## src/rtl/hbridge_pkg.sv

```systemverilog
// Shared types and constants for the H-bridge PWM driver: channel state codes and direction codes.
package hbridge_pkg;

  typedef enum logic [1:0] {
    StIdle = 2'd0,
    StRamp = 2'd1,
    StRun  = 2'd2,
    StDead = 2'd3
  } hb_state_e;

  typedef logic [1:0] dir_t;

  localparam dir_t DirBrakeLo = 2'b00;
  localparam dir_t DirRev     = 2'b01;
  localparam dir_t DirFwd     = 2'b10;
  localparam dir_t DirBrakeHi = 2'b11;

  function automatic int unsigned min_u(input int unsigned a, input int unsigned b);
    return (a < b) ? a : b;
  endfunction

endpackage

```

## src/rtl/hbridge_pwm_driver_if.sv

```systemverilog
// Controller-to-driver bundle: per-side run requests, direction codes and target duties,
// plus the bridge pin and status outputs.
interface hbridge_pwm_driver_if #(
  parameter int unsigned CNT_W = 8
);
  import hbridge_pkg::*;

  logic             en_a;
  logic             en_b;
  dir_t             dir_a;
  dir_t             dir_b;
  logic [CNT_W-1:0] duty_a;
  logic [CNT_W-1:0] duty_b;
  logic [3:0]       hb_in;
  logic             pwm_a;
  logic             pwm_b;
  logic [1:0]       st_a;
  logic [1:0]       st_b;

  modport master (
    output en_a, en_b, dir_a, dir_b, duty_a, duty_b,
    input  hb_in, pwm_a, pwm_b, st_a, st_b
  );

  modport slave (
    input  en_a, en_b, dir_a, dir_b, duty_a, duty_b,
    output hb_in, pwm_a, pwm_b, st_a, st_b
  );

endinterface

```

## src/rtl/hbridge_pwm_channel.sv

```systemverilog
// One motor channel: run/ramp/dead FSM, wrap-synchronous duty shadow and registered PWM compare.
// Soft-start ramp is built only when HBRIDGE_SOFTSTART_EN is defined.
module hbridge_pwm_channel
  import hbridge_pkg::*;
#(
  parameter int unsigned CNT_W     = 8,
  parameter int unsigned DUTY_MAX  = 200,
  parameter int unsigned RAMP_STEP = 4,
  parameter int unsigned RAMP_DIV  = 1000,
  parameter int unsigned DEAD_CYC  = 500
) (
  input  logic             clk,
  input  logic             rst,
  input  logic             en_i,
  input  dir_t             dir_i,
  input  logic [CNT_W-1:0] duty_i,
  input  logic [CNT_W-1:0] cnt_nxt_i,
  input  logic             wrap_i,
  output logic [1:0]       hb_o,
  output logic             pwm_o,
  output logic [1:0]       st_o
);

  localparam int unsigned      FullScale = (2 ** CNT_W) - 1;
  localparam logic [CNT_W-1:0] DutyCap   = CNT_W'(min_u(DUTY_MAX, FullScale));
  localparam int unsigned      DeadW     = (DEAD_CYC > 1) ? $clog2(DEAD_CYC) : 1;

  hb_state_e        st_q, st_d;
  dir_t             dir_q, dir_d, pend_q, pend_d;
  logic [CNT_W-1:0] cur_q, cur_d, shadow_q, shadow_d, tgt;
  logic             pwm_q, pwm_d;
  logic [DeadW-1:0] dead_q, dead_d;

  assign tgt = (duty_i > DutyCap) ? DutyCap : duty_i;

`ifdef HBRIDGE_SOFTSTART_EN
  localparam int unsigned RampW = (RAMP_DIV > 1) ? $clog2(RAMP_DIV) : 1;
  logic [RampW-1:0] ramp_q, ramp_d;
  logic [CNT_W:0]   ramp_sum;

  assign ramp_sum = {1'b0, cur_q} + (CNT_W + 1)'(RAMP_STEP);

  always_ff @(posedge clk or posedge rst) begin
    if (rst) ramp_q <= '0;
    else     ramp_q <= ramp_d;
  end
`endif

  always_ff @(posedge clk or posedge rst) begin
    if (rst) begin
      st_q     <= StIdle;
      dir_q    <= DirBrakeLo;
      pend_q   <= DirBrakeLo;
      cur_q    <= '0;
      shadow_q <= '0;
      pwm_q    <= 1'b0;
      dead_q   <= '0;
    end else begin
      st_q     <= st_d;
      dir_q    <= dir_d;
      pend_q   <= pend_d;
      cur_q    <= cur_d;
      shadow_q <= shadow_d;
      pwm_q    <= pwm_d;
      dead_q   <= dead_d;
    end
  end

  // Compare against the post-edge counter so pwm_q lines up with the visible count.
  assign shadow_d = wrap_i ? cur_q : shadow_q;
  assign pwm_d    = (cnt_nxt_i < shadow_d);

  always_comb begin
    st_d   = st_q;
    dir_d  = dir_q;
    pend_d = pend_q;
    cur_d  = cur_q;
    dead_d = dead_q;
`ifdef HBRIDGE_SOFTSTART_EN
    ramp_d = ramp_q;
`endif
    if (!en_i) begin
      st_d   = StIdle;
      cur_d  = '0;
      dead_d = '0;
`ifdef HBRIDGE_SOFTSTART_EN
      ramp_d = '0;
`endif
    end else begin
      unique case (st_q)
        StIdle: begin
          dead_d = '0;
          if (dir_i != dir_q && dir_q != DirBrakeLo) begin
            st_d   = StDead;
            pend_d = dir_i;
          end else begin
            dir_d = dir_i;
`ifdef HBRIDGE_SOFTSTART_EN
            st_d   = StRamp;
            ramp_d = '0;
`else
            st_d  = StRun;
            cur_d = tgt;
`endif
          end
        end
`ifdef HBRIDGE_SOFTSTART_EN
        StRamp: begin
          if (dir_i != dir_q) begin
            st_d   = StDead;
            pend_d = dir_i;
            cur_d  = '0;
            dead_d = '0;
            ramp_d = '0;
          end else if (cur_q >= tgt) begin
            st_d   = StRun;
            cur_d  = tgt;
            ramp_d = '0;
          end else if (ramp_q == RampW'(RAMP_DIV - 1)) begin
            ramp_d = '0;
            if (ramp_sum >= {1'b0, tgt}) begin
              st_d  = StRun;
              cur_d = tgt;
            end else begin
              cur_d = ramp_sum[CNT_W-1:0];
            end
          end else begin
            ramp_d = ramp_q + RampW'(1);
          end
        end
`endif
        StRun: begin
          if (dir_i != dir_q) begin
            st_d   = StDead;
            pend_d = dir_i;
            cur_d  = '0;
            dead_d = '0;
`ifdef HBRIDGE_SOFTSTART_EN
          end else if (tgt > cur_q) begin
            st_d   = StRamp;
            ramp_d = '0;
`endif
          end else begin
            cur_d = tgt;
          end
        end
        StDead: begin
          cur_d = '0;
          if (dir_i != pend_q) begin
            pend_d = dir_i;
            dead_d = '0;
          end else if (dead_q == DeadW'(DEAD_CYC - 1)) begin
            dir_d  = pend_q;
            dead_d = '0;
`ifdef HBRIDGE_SOFTSTART_EN
            st_d   = StRamp;
            ramp_d = '0;
`else
            st_d  = StRun;
            cur_d = tgt;
`endif
          end else begin
            dead_d = dead_q + DeadW'(1);
          end
        end
        default: st_d = StIdle;
      endcase
    end
  end

  // en and DEAD gate the pin combinationally so the bridge shuts off without waiting a wrap.
  always_comb begin
    hb_o  = (st_q == StDead) ? DirBrakeLo : dir_q;
    pwm_o = pwm_q && en_i && (st_q == StRamp || st_q == StRun);
    st_o  = st_q;
  end

endmodule

```

## src/rtl/hbridge_pwm_driver.sv

```systemverilog
// Dual-channel L298-style H-bridge driver: shared free-running PWM counter, two channel instances.
// Optional soft-start ramp enabled by defining HBRIDGE_SOFTSTART_EN.
module hbridge_pwm_driver
  import hbridge_pkg::*;
#(
  parameter int unsigned CNT_W     = 8,
  parameter int unsigned DUTY_MAX  = 200,
  parameter int unsigned RAMP_STEP = 4,
  parameter int unsigned RAMP_DIV  = 1000,
  parameter int unsigned DEAD_CYC  = 500
) (
  input logic                 clk,
  input logic                 rst,
  hbridge_pwm_driver_if.slave bus
);

  logic [CNT_W-1:0] cnt_q, cnt_nxt;
  logic             wrap;

  assign cnt_nxt = cnt_q + 1'b1;
  assign wrap    = &cnt_q;

  always_ff @(posedge clk or posedge rst) begin
    if (rst) cnt_q <= '0;
    else     cnt_q <= cnt_nxt;
  end

  hbridge_pwm_channel #(
    .CNT_W    (CNT_W),
    .DUTY_MAX (DUTY_MAX),
    .RAMP_STEP(RAMP_STEP),
    .RAMP_DIV (RAMP_DIV),
    .DEAD_CYC (DEAD_CYC)
  ) u_ch_a (
    .clk      (clk),
    .rst      (rst),
    .en_i     (bus.en_a),
    .dir_i    (bus.dir_a),
    .duty_i   (bus.duty_a),
    .cnt_nxt_i(cnt_nxt),
    .wrap_i   (wrap),
    .hb_o     (bus.hb_in[3:2]),
    .pwm_o    (bus.pwm_a),
    .st_o     (bus.st_a)
  );

  hbridge_pwm_channel #(
    .CNT_W    (CNT_W),
    .DUTY_MAX (DUTY_MAX),
    .RAMP_STEP(RAMP_STEP),
    .RAMP_DIV (RAMP_DIV),
    .DEAD_CYC (DEAD_CYC)
  ) u_ch_b (
    .clk      (clk),
    .rst      (rst),
    .en_i     (bus.en_b),
    .dir_i    (bus.dir_b),
    .duty_i   (bus.duty_b),
    .cnt_nxt_i(cnt_nxt),
    .wrap_i   (wrap),
    .hb_o     (bus.hb_in[1:0]),
    .pwm_o    (bus.pwm_b),
    .st_o     (bus.st_b)
  );

endmodule
```

## src/flat_wrapper.sv

```systemverilog
// flat-port wrapper written by rule: the top's interface ports become plain ports
module hbridge_pwm_driver_flat import hbridge_pkg::*;
#(
  parameter int unsigned CNT_W     = 8,
  parameter int unsigned DUTY_MAX  = 200,
  parameter int unsigned RAMP_STEP = 4,
  parameter int unsigned RAMP_DIV  = 1000,
  parameter int unsigned DEAD_CYC  = 500
)
  (clk, rst, bus_en_a, bus_en_b, bus_dir_a, bus_dir_b, bus_duty_a, bus_duty_b, bus_hb_in, bus_pwm_a, bus_pwm_b, bus_st_a, bus_st_b);
  hbridge_pwm_driver_if #(.CNT_W(CNT_W)) bus_i ();
  input logic clk;
  input logic rst;
  input wire logic [$bits(bus_i.en_a)-1:0] bus_en_a;
  input wire logic [$bits(bus_i.en_b)-1:0] bus_en_b;
  input wire logic [$bits(bus_i.dir_a)-1:0] bus_dir_a;
  input wire logic [$bits(bus_i.dir_b)-1:0] bus_dir_b;
  input wire logic [$bits(bus_i.duty_a)-1:0] bus_duty_a;
  input wire logic [$bits(bus_i.duty_b)-1:0] bus_duty_b;
  output wire logic [$bits(bus_i.hb_in)-1:0] bus_hb_in;
  output wire logic [$bits(bus_i.pwm_a)-1:0] bus_pwm_a;
  output wire logic [$bits(bus_i.pwm_b)-1:0] bus_pwm_b;
  output wire logic [$bits(bus_i.st_a)-1:0] bus_st_a;
  output wire logic [$bits(bus_i.st_b)-1:0] bus_st_b;
  assign bus_i.en_a = bus_en_a;
  assign bus_i.en_b = bus_en_b;
  assign bus_i.dir_a = bus_dir_a;
  assign bus_i.dir_b = bus_dir_b;
  assign bus_i.duty_a = bus_duty_a;
  assign bus_i.duty_b = bus_duty_b;
  assign bus_hb_in = bus_i.hb_in;
  assign bus_pwm_a = bus_i.pwm_a;
  assign bus_pwm_b = bus_i.pwm_b;
  assign bus_st_a = bus_i.st_a;
  assign bus_st_b = bus_i.st_b;
  hbridge_pwm_driver #(.CNT_W(CNT_W), .DUTY_MAX(DUTY_MAX), .RAMP_STEP(RAMP_STEP), .RAMP_DIV(RAMP_DIV), .DEAD_CYC(DEAD_CYC)) u_core (.clk(clk), .rst(rst), .bus(bus_i));
endmodule
```

## config.mk

```make
export PLATFORM = asap7
export DESIGN_NAME = hbridge_pwm_driver_flat
export DESIGN_NICKNAME = d
export VERILOG_FILES = /design/src/rtl/hbridge_pkg.sv /design/src/rtl/hbridge_pwm_driver_if.sv /design/src/rtl/hbridge_pwm_channel.sv /design/src/rtl/hbridge_pwm_driver.sv /design/src/flat_wrapper.sv
export SDC_FILE = /design/constraint.sdc
export NUM_CORES = 1
export LEC_CHECK = 0
export BUFFER_PORTS_ARGS = -buffer_cell BUFx2_ASAP7_75t_R
export CAP_MARGIN = 20
export CELL_PAD_IN_SITES_DETAIL_PLACEMENT = 2
export CELL_PAD_IN_SITES_GLOBAL_PLACEMENT = 2
export CORE_UTILIZATION = 38
export CORNER = TC
export CTS_CLUSTER_SIZE = 25
export DETAILED_ROUTE_END_ITERATION = 10
export GPL_ROUTABILITY_DRIVEN = 0
export PLACE_DENSITY_LB_ADDON = 0.1
export SLEW_MARGIN = 20
export SYNTH_ARGS = -nofsm -noshare
export SYNTH_HDL_FRONTEND = slang
export SYNTH_SLANG_ARGS = --single-unit
```

## constraint.sdc

```tcl
# times in ps, capacitances in fF
create_clock -name clk -period 380 [get_ports clk]
set_input_delay 57 -clock clk [delete_from_list [all_inputs] [get_ports clk]]
set_output_delay 57 -clock clk [all_outputs]
set_load 3 [all_outputs]
```

==> out/qor.txt, run 1 <==
Area leader, netlist: DFFASRHQNx1
Max rail drop VDD: 1844 uV
Max_cap viols: 0
TritonCTS Buffers: 9
Ys Warns: 1
Post-synthesis compound-gate area fraction: 23.53%
Asr flop ratio synth: 100.0%
Critical-path cell list: OR5x1, BUFx3, OA221x2, AO221x1, MAJx2, MAJx2, AOI21x1
Final setup vio count: 0
Leakage power: 0.05176 uW
Setup Crit Path Kind: flip-flop to flip-flop
Delay-heaviest family, CP: compound AO/OA/AOI/OAI gates
First-pass GRT wire length: 2167 um
Share of cells above drive strength 1: 29.74%
Pwr Density: 8188 mW/mm2
Layout area overhead: 14.81%
Largest family of logic cells by synthesized area: compound AO/OA/AOI/OAI gates
M4 wire len: 54 um
GR Util All Layers: 7.580%
Post-CTS Hold Fix Bufs: 0
Yosys top cell area share: 43.40%
Drt total wl: 1352 um
Row cnt: 47
Fmax: 2.912 GHz
Hold WC Path Type: primary input to flip-flop
WP data required: 428 ps
CP Buf/Inv Count: 1
Ports: 34
Die area: 220.9 um2
Setup tns final: 0 ps
Crit path time final: 343.4 ps
M2 wire length: 563 um
GRT overflow: 0
Most frequent cell after synthesis: DFFASRHQNx1
Routed Antenna Nets: 0
Largest net degree at the start of global routing: 73
Clock Pin Slew Worst Setup and Hold Paths: 24 ps
Total core area: 162.4 um2
Die Width: 14.86 um
Largest cells by area after synthesis: DFFASRHQNx1 43%, AO21x1 4.9%, OA21x2 4.1%
Fin crit share: 90.36%
CTS resizes: 0
Top_reg_cell synth: DFFASRHQNx1
Vias post-DR: 4336
# DRC: 0
TritonCTS clock tree: built
Post-synthesis adder-cell area fraction: 0.8347%
IO buf count: 33
DRT iter0 DRCs: 103
Cell area after layout: 72.20 um2
Pre-Repair DR Iteration Count: 2
Clock sinks: 72
Syn avg cell area: 0.1432 um2
Type of origin of the critical path: flip-flop
DIE HEIGHT: 14.86 um
Antenna cells: 0
Relative slew slack: 49.00%
Final hold violation count: 0
Slew Viols, Final: 0
CP arrival: 391 ps
Number of global-route vias before repair: 4307
Non-Filler Instances: 642
Measured slew at the worst slew-check pin: 163.2 ps
Routed wl M3: 692 um
CP max-delay cell: DFFASRHQNx1
Nets@finish: 567
Placement Setup Slack: 34.20 ps
Final WS setup: 36.64 ps
Clock skew: 4.459 ps
Sequential fraction of the synthesis area: 43.40%
Post-synth top cells: 72 x DFFASRHQNx1, 52 x INVx1, 35 x AO21x1
Clk root buf: BUFx4
CTS Buffer Depth: 2
Vias/cell: 6.754
HPWL reported at the end of detailed placement: 1011 um
Dpl cell area: 70.26 um2
RSZ-0062 raised after global routing: no
Initial Utilization: 38.72%
Post-synthesis cell type count: 38
Fill cells: 1047
Post-synthesis xor/xnor area fraction: 5.124%
H-tree lvl count: 3
Max incr delay on CP: 76 ps
Worst skew pair latency: 65 ps
Crit path top cell by count: MAJx2
Mapped cell area: 62.88 um2
Run status: finished clean
Number of synthesized register bits: 72
Worst setup EP type: flip-flop
Placed cells: 626
Mean routed wirelength per cell: 2.106 um
Peak fanout along the critical path: 10
Post-CTS setup buffers: 0
Post-Synthesis Cells: 439
Simple-Gate Fraction of Synth Area: 20.70%
-- where the power goes --
part           internal (uW)  total [uW]  switching [uW]
clock                   87.5         172            84.1
sequential               184         215            31.6
combinational           98.7         204             106
total                    370         591             221
-- worst paths after layout --
| check | depth (start not counted) | from | to | slack (ps) |
|---|---|---|---|---|
| max | 7 | u_core.cnt_q[2] | u_core.u_ch_a.pwm_q | 37 |
| min | 2 | bus_duty_a[2] | u_core.u_ch_a.cur_q[2] | 10 |
| max reg2reg | 7 | u_core.cnt_q[2] | u_core.u_ch_a.pwm_q | 37 |
| min reg2reg | 1 | u_core.u_ch_b.dead_q[7] | u_core.u_ch_b.dead_q[7] | 57 |
| max in group asynchronous | 3 | rst | u_core.u_ch_a.cur_q[7] | 309 |
| min in group asynchronous | 3 | rst | u_core.u_ch_b.pend_q[1] | 14 |
-- flip-flops by register name, summed over array words and instances, names as in the netlist --
register                count
u_core.u_ch_a.dead_q        9
u_core.u_ch_b.shadow_q      8
u_core.cnt_q                8
u_core.u_ch_b.pend_q        2
u_core.u_ch_a.dir_q         2
u_core.u_ch_b.dead_q        9
u_core.u_ch_b.pwm_q         1
u_core.u_ch_b.dir_q         2
u_core.u_ch_a.shadow_q      8
u_core.u_ch_a.pwm_q         1
u_core.u_ch_a.st_o          2
u_core.u_ch_a.pend_q        2
u_core.u_ch_a.cur_q         8
u_core.u_ch_b.cur_q         8
u_core.u_ch_b.st_o          2
-- metal layers --
| metal | track usage [%] | vias to the layer above | share of wire, % |
|---|---|---|---|
| M5 | 2.678 | 0 | 3.0 |
| M2 | 16.37 | 2513 | 42 |
| M3 | 15.99 | 119 | 51 |
| M6 | 0 | 0 | 0 |
| M1 | - | 1666 | - |
| M4 | 1.780 | 38 | 4.0 |
| M7 | 0 | - | 0 |
-- metrics by stage --
| step | hold slack (ps) | total power [uW] | util [%] |
|---|---|---|---|
| 2_1_floorplan | 47.86 | 389.0 | - |
| 3_3_place_gp | 57.43 | 422.5 | 43.26 |
| 3_5_place_dp | 58.21 | 425.0 | 43.26 |
| 4_1_cts | 7.553 | 595.2 | 44.46 |
| 5_1_grt | 4.563 | 614.3 | 44.46 |
| 6_report | 10.14 | 591.1 | 44.46 |
-- cell type report --
type | count | area, um2 | share of cell area, %
clock buffers | 13 | 1.706 | 2.363
clock inverters | 3 | 0.2333 | 0.3231
inverters | 53 | 2.347 | 3.251
multi-input cells | 294 | 31.57 | 43.72
flip-flops and latches | 72 | 27.29 | 37.80
well taps | 94 | 2.741 | 3.796
tie cells | 72 | 3.149 | 4.362
repair buffers | 41 | 3.164 | 4.382
-- logic make-up (layout without fill, tap and decap cells) --
group                      count (synthesis)  after routing
AOI/OAI and AO/OA                        129            129
xor gates and xnor gates                  20             20
adders and majority gates                  4              4
buffers and inverters                     72            110
DFF                                       72             72
other                                      1             72
and+or+nand+nor                          141            141
-- cells in the final DEF, fill, tap and decap left out, drive strengths merged, types with 2 or more instances in the layout --
cell type  instances
AND2              24
AND3              12
AND4              10
AO21              35
AO22              13
AO221              4
AO32               7
AOI21              8
AOI211             2
AOI221             2
BUF               54
DFFASRHQN         72
INV               56
MAJ                4
NAND2             28
NAND3              2
NOR2              16
NOR3               2
OA21              25
OA211             14
OA22               2
OA221              2
OAI21             12
OR2               12
OR3               23
OR4                7
OR5                4
TIEHI             72
XNOR2             10
XOR2              10
-- worst reg2reg max path: cells and delay by family (launching register included) --
| family | cells | stage delay [ps] |
|---|---|---|
| AO/OA/AOI/OAI | 3 | 83 |
| adder cells (fa/ha/maj) | 2 | 58 |
| buffers and inverters | 1 | 40 |
| flip-flops | 1 | 76 |
| AND/OR/NAND/NOR | 1 | 70 |
Note: power is estimated with default switching activity, not from simulation.
==> run 2, diff against run 1 <==
Settings changed: REMOVE_ABC_BUFFERS set to 1.
==> run 2 against run 1 <==
Wire length shrank 3.3%. Combinational power about the same. Largest power group unchanged. Critical path depth unchanged.
==> out/qor.txt, run 2 (synthesis results as in run 1) <==
DRT iter0 DRCs: 70 (-32%)
Switch Pwr: 221.1 uW (-0.10%)
DIE HEIGHT: 14.86 um (unchanged)
Max rail drop VDD: 1960 uV (+6.3%)
Largest net degree at the start of global routing: 45 (-38%)
Run status: finished clean
Combinational share of power: 35.5% (+0.9 points)
GR Util All Layers: 7.481% (-0.099 points)
RSZ-0062 raised after global routing: no
Worst setup EP type: flip-flop
Mean routed wirelength per cell: 2.039 um (-3.2%)
Worst skew pair latency: 65 ps (about the same)
Setup Crit Path Kind: flip-flop to flip-flop
Routed Antenna Nets: 0 (unchanged)
P_int: 353.7 uW (-4.3%)
GRT overflow: 0 (unchanged)
Critical-path cell list: OR5x1, BUFx3, OR2x2, AND2x2, AO21x1, MAJx2, AOI21x1
CP arrival: 390 ps (about the same)
Layout area overhead: 14.30%
CTS Buffer Depth: 2 (unchanged)
Clock Power Share: 27.0% (-2.0 points)
Max_cap viols: 0 (unchanged)
Leakage power: 0.05115 uW (-1.2%)
Vias post-DR: 4362 (+0.60%)
Die Width: 14.86 um (unchanged)
Pre-Repair DR Iteration Count: 3 (+1)
Nets@finish: 566 (-0.18%)
Measured slew at the worst slew-check pin: 129.5 ps (-33.72 ps)
HPWL reported at the end of detailed placement: 985.4 um (-2.5%)
Fill cells: 1047 (unchanged)
Clock Pin Slew Worst Setup and Hold Paths: 25 ps (about the same)
Clock sinks: 72 (unchanged)
Dpl cell area: 70.17 um2 (-0.12%)
Total core area: 162.4 um2 (unchanged)
Hold WC Path Type: primary input to flip-flop
Final hold violation count: 0 (unchanged)
CTS resizes: 0 (unchanged)
IO buf count: 33 (unchanged)
CP max-delay cell: DFFASRHQNx1
Post-CTS Hold Fix Bufs: 0 (unchanged)
Sequential cell fraction of total power: 37.5% (+1.1 points)
Peak fanout along the critical path: 17 (+7)
Relative slew slack: 59.54% (+11 points)
Largest regs: u_core.u_ch_a.dead_q: 9 flops, u_core.u_ch_b.dead_q: 9 flops
Vias/cell: 6.805 (+0.76%)
Initial Utilization: 38.72% (unchanged)
TritonCTS clock tree: built
Placement Setup Slack: 36.69 ps (+2.485 ps)
First-pass GRT wire length: 2169 um (about the same)
Cell area after layout: 71.88 um2 (-0.44%)
WP data required: 428 ps (about the same)
Type of origin of the critical path: flip-flop
Slew Viols, Final: 0 (unchanged)
Antenna cells: 0 (unchanged)
Fmax: 2.916 GHz (+0.12%)
Ports: 34 (unchanged)
Final WS setup: 37.07 ps (+0.4253 ps)
Row cnt: 47 (unchanged)
Final setup vio count: 0 (unchanged)
TritonCTS Buffers: 9 (unchanged)
Crit path time final: 342.9 ps (-0.4253 ps)
Max incr delay on CP: 79 ps (+3 ps)
H-tree lvl count: 3 (unchanged)
Pwr Density: 7998 mW/mm2 (-2.3%)
Sw frac: 38.47% (+1.0 points)
Number of global-route vias before repair: 4426 (+2.8%)
Clk root buf: BUFx4
Fin crit share: 90.24% (-0.11 points)
# DRC: 0 (unchanged)
Drt total wl: 1307 um (-3.3%)
Share of cells above drive strength 1: 29.62% (-0.13 points)
Post-CTS setup buffers: 0 (unchanged)
Die area: 220.9 um2 (unchanged)
Most frequent cells in the layout: 72 x DFFASRHQNx1, 72 x TIEHIx1, 51 x INVx1
Clock skew: 4.912 ps (+0.4534 ps)
[run 2: changes by cell type in the layout (fill, tap and decap cells not counted), sizes merged]
| cell | before | now |
|---|---|---|
| INV | 56 | 57 |
| BUF | 54 | 52 |
[run 2: worst max-delay path: cells and delay by family, from the launching register on]
family / cells / cell delay, ps
flip-flops: 1 / 79
AO/OA/AOI/OAI: 2 / 36
adder cells (fa/ha/maj): 1 / 29
buffers and inverters: 1 / 36
AND/OR/NAND/NOR: 3 / 143
[run 2: cell type report]
class	count	area (um2)	area share [%]
multi-input combinational	294	31.57	43.91
sequential	72	27.29	37.97
tie	72	3.149	4.381
timing repair buffer	40	3.076	4.280
tap	94	2.741	3.813
inverter	53	2.347	3.266
clock buffer	12	1.400	1.947
clock inverter	4	0.3062	0.4260
[run 2: path summary, 6_finish.rpt]
kind | start | endpoint | slack, ps | depth (start not counted)
hold / removal | bus_duty_a[7] | u_core.u_ch_a.cur_q[7] | 11 | 2
max in group asynchronous | rst | u_core.cnt_q[5] | 258 | 3
min in group asynchronous | rst | u_core.u_ch_a.dead_q[0] | 20 | 2
setup reg to reg | u_core.cnt_q[1] | u_core.u_ch_b.pwm_q | 37 | 7
hold reg to reg | u_core.u_ch_b.dead_q[7] | u_core.u_ch_b.dead_q[7] | 57 | 1
setup / recovery | u_core.cnt_q[1] | u_core.u_ch_b.pwm_q | 37 | 7
[run 2: power groups by stage]
stage | logic (uW) | clock network [uW] | registers [uW]
detailed placement | 205 | 0 | 221
finish | 204 | 155 | 216
global route | 216 | 166 | 218
CTS | 206 | 158 | 216
global placement | 202 | 0 | 220
floorplan | 170 | 0 | 215
[run 2: layer usage]
metal	wire (um)	global-route usage [%]	part of all wire [%]	up-vias
M1	-	-	-	1664
M5	39	2.330	3.0	0
M6	0	0	0	0
M7	0	0	0	-
M4	50	1.798	3.8	43
M3	689	15.93	53	131
M2	528	16.21	40	2524
[run 2: metrics by stage]
step           hold slack (ps)  utilization [%]  setup TNS, ps  cells  power (uW)
4_1_cts                  8.163            44.26              0    641       580.7
5_1_grt                  4.688            44.26              0    641       600.6
6_report                 10.50            44.26              0    641       574.9
3_5_place_dp             58.56            43.21              0    625       426.1
2_1_floorplan            55.96                -         -38.97    491       384.8
3_3_place_gp             58.72            43.21              0    625       421.6
==> run 3, diff against run 2 <==
Settings changed: ABC_AREA set to 1.
==> run 3 against run 2 <==
Flip-flop and latch count stayed put. Critical endpoint is now bus_pwm_b. Power is 15% higher. Cell count is 12% higher. Clock skew is 0.11 ps lower. Clock power is 9% higher. Via count is 2.0% higher. Die area is 7.9% higher. Sequential share of layout area is 3.3 points lower. Critical path depth is 3 lower. Count of clock-buffer cells in the layout is 1 higher.
==> out/qor.txt, run 3 <==
Number of global-route vias before repair: 4628 (+4.6%)
Asr flop ratio synth: 100.0% (unchanged)
Max_cap viols: 0 (unchanged)
M4 wire len: 42 um (-16%)
Peak fanout along the critical path: 9 (-8)
Max rail drop VDD: 1756 uV (-10%)
HPWL reported at the end of detailed placement: 1004 um (+1.9%)
Clock Pin Slew Worst Setup and Hold Paths: 25 ps (about the same)
Run status: finished clean
Nets@finish: 642 (+13%)
Vias post-DR: 4451 (+2.0%)
Pre-Repair DR Iteration Count: 2 (-1)
Fill cells: 1165 (+11%)
First-pass GRT wire length: 2147 um (-1.0%)
Clock sinks: 72 (unchanged)
Post-CTS setup buffers: 0 (unchanged)
Mean routed wirelength per cell: 1.782 um (-13%)
Post-Synthesis Cells: 507 (+15%)
Top_reg_cell synth: DFFASRHQNx1
WP data required: 323 ps (-104 ps)
Yosys top cell area share: 39.78% (-3.6 points)
# DRC: 0 (unchanged)
Setup Crit Path Kind: flip-flop to output pin
Clk root buf: BUFx4
Largest net degree at the start of global routing: 48 (+6.7%)
GR Util All Layers: 6.845% (-0.64 points)
TritonCTS clock tree: built
Flop2flop setup slack: 32 ps (-5 ps)
Hold path depth: 3 (+1)
CP arrival: 294 ps (-97 ps)
Worst skew pair latency: 65 ps (about the same)
Vias/cell: 6.173 (-9.3%)
Routed wl M3: 653 um (-5.2%)
Final hold violation count: 0 (unchanged)
Worst setup EP type: output pin
Leakage power: 0.05636 uW (+10%)
Die area: 238.3 um2 (+7.9%)
Relative slew slack: 62.90% (+3.4 points)
Setup tns final: 0 ps (unchanged)
Sequential fraction of the synthesis area: 39.78% (-3.6 points)
Total core area: 177.2 um2 (+9.1%)
Hold WC Path Type: primary input to flip-flop
Pwr Density: 8391 mW/mm2 (+4.9%)
Area leader, netlist: DFFASRHQNx1
Number of synthesized register bits: 72 (unchanged)
Mapped cell area: 68.61 um2 (+9.1%)
Clock skew: 4.803 ps (-0.1092 ps)
Antenna cells: 0 (unchanged)
TritonCTS Buffers: 9 (unchanged)
Share of cells above drive strength 1: 21.51% (-8.1 points)
Critical R2R Launch: u_core.cnt_q[0]
DRT iter0 DRCs: 86 (+23%)
Largest regs: u_core.u_ch_a.dead_q: 9 flops, u_core.u_ch_b.dead_q: 9 flops
Reg2reg path depth: 10 (+3)
Post-CTS Hold Fix Bufs: 0 (unchanged)
Largest cells by area after synthesis: DFFASRHQNx1 40%, NAND2x1 9.7%, OAI21x1 9.3%
Post-synthesis cell type count: 31 (-18%)
Placement Setup Slack: 35.54 ps (-1.145 ps)
Layout area overhead: 14.64%
Most frequent cells in the layout: 76 x NAND2x1, 72 x DFFASRHQNx1, 72 x TIEHIx1
Fmax: 2.851 GHz (-2.2%)
M2 wire length: 552 um (+4.5%)
CTS Buffer Depth: 2 (unchanged)
Fin crit share: 92.30% (+2.1 points)
Measured slew at the worst slew-check pin: 118.7 ps (-10.77 ps)
Type of origin of the critical path: flip-flop
Final Util: 44.40% (+0.14 points)
Ys Warns: 1 (unchanged)
Final WS setup: 29.25 ps (-7.815 ps)
H-tree lvl count: 3 (unchanged)
Final setup vio count: 0 (unchanged)
Endpoint, Worst Hold: u_core.u_ch_a.cur_q[5]
IO buf count: 33 (unchanged)
Routed Antenna Nets: 0 (unchanged)
Die Width: 15.44 um (+3.9%)
Crit Reg-Reg Endpoint: u_core.u_ch_a.pwm_q
Initial Utilization: 38.73% (about the same)
Commonest non-fill, non-tap cell in the layout: NAND2x1
DIE HEIGHT: 15.44 um (+3.9%)
GRT overflow: 0 (unchanged)
Most frequent cell after synthesis: NAND2x1
Drt total wl: 1285 um (-1.7%)
Syn avg cell area: 0.1353 um2 (-5.5%)
Crit path time final: 350.7 ps (+7.815 ps)
Post-synth top cells: 76 x NAND2x1, 72 x DFFASRHQNx1, 69 x INVx1
Ports: 34 (unchanged)
Slew Viols, Final: 0 (unchanged)
Hold path start: bus_duty_a[5]
Row cnt: 49 (+4.3%)
RSZ-0062 raised after global routing: no
CTS resizes: 0 (unchanged)
## run 3: cells by family (layout without fill, tap and decap cells)
kind of cell | Yosys count | in the layout | synth area share, %
and+or+nand+nor | 192 | 192 | 25.46
adders and majority gates | 2 | 2 | 0.3825
buffers and inverters | 82 | 127 | 5.865
DFF | 72 | 72 | 39.78
xor gates and xnor gates | 34 | 34 | 7.947
other | 1 | 72 | 0.06375
AOI/OAI and AO/OA | 124 | 124 | 20.51
## run 3: metrics by stage
step | hold slack (ps) | cells | area (um2) | total power (uW)
floorplan | 57.31 | 569 | 70.96 | 447.8
global placement | 58.58 | 705 | 76.73 | 494.2
detailed placement | 59.65 | 705 | 76.73 | 498.5
CTS | 7.864 | 721 | 78.66 | 668.4
global route | 6.075 | 721 | 78.66 | 690.2
finish | 10.68 | 721 | 78.66 | 660.1
## run 3: per-layer routing
layer  part of all wire (%)  vias to the layer above  GRT usage, %
M1                        -                     1768             -
M2                       43                     2559         15.54
M3                       51                       82         13.85
M4                      3.3                       42         1.810
M5                      2.9                        0         2.135
M6                        0                        0             0
M7                        0                        -             0
## run 3: worst max path at each step
stage                                     start             endpoint  slack, ps  cells past startpoint
after global routing      u_core.u_ch_b.st_o[1]            bus_pwm_b         13                      4
after CTS                 u_core.u_ch_b.st_o[1]            bus_pwm_b         25                      4
after floorplan                 u_core.cnt_q[0]  u_core.u_ch_a.pwm_q         35                      9
final                     u_core.u_ch_b.st_o[1]            bus_pwm_b         29                      4
after detailed placement        u_core.cnt_q[0]  u_core.u_ch_a.pwm_q         36                     10
after global placement          u_core.cnt_q[0]  u_core.u_ch_b.pwm_q         44                     10
## run 3: report_power, final
| part | switching, uW | internal, uW |
|---|---|---|
| registers | 31.2 | 191 |
| clock network | 83.7 | 85.7 |
| logic | 167 | 102 |
| total | 282 | 378 |
## run 3: layout make-up
class	instances	area, um2	share of cell area (%)
clock buffer	13	1.677	2.132
timing repair buffer	38	2.901	3.689
tap	98	2.858	3.633
tie	72	3.149	4.004
sequential	72	27.29	34.70
clock inverter	3	0.2479	0.3151
multi-input combinational	352	37.25	47.36
inverter	73	3.281	4.171
## run 3: worst max-delay path: stages (launching register included)
cell	delay (ps)
DFFASRHQNx1	87
NOR2x1	59
NOR2x1	19
OA211x2	38
BUFx2	25
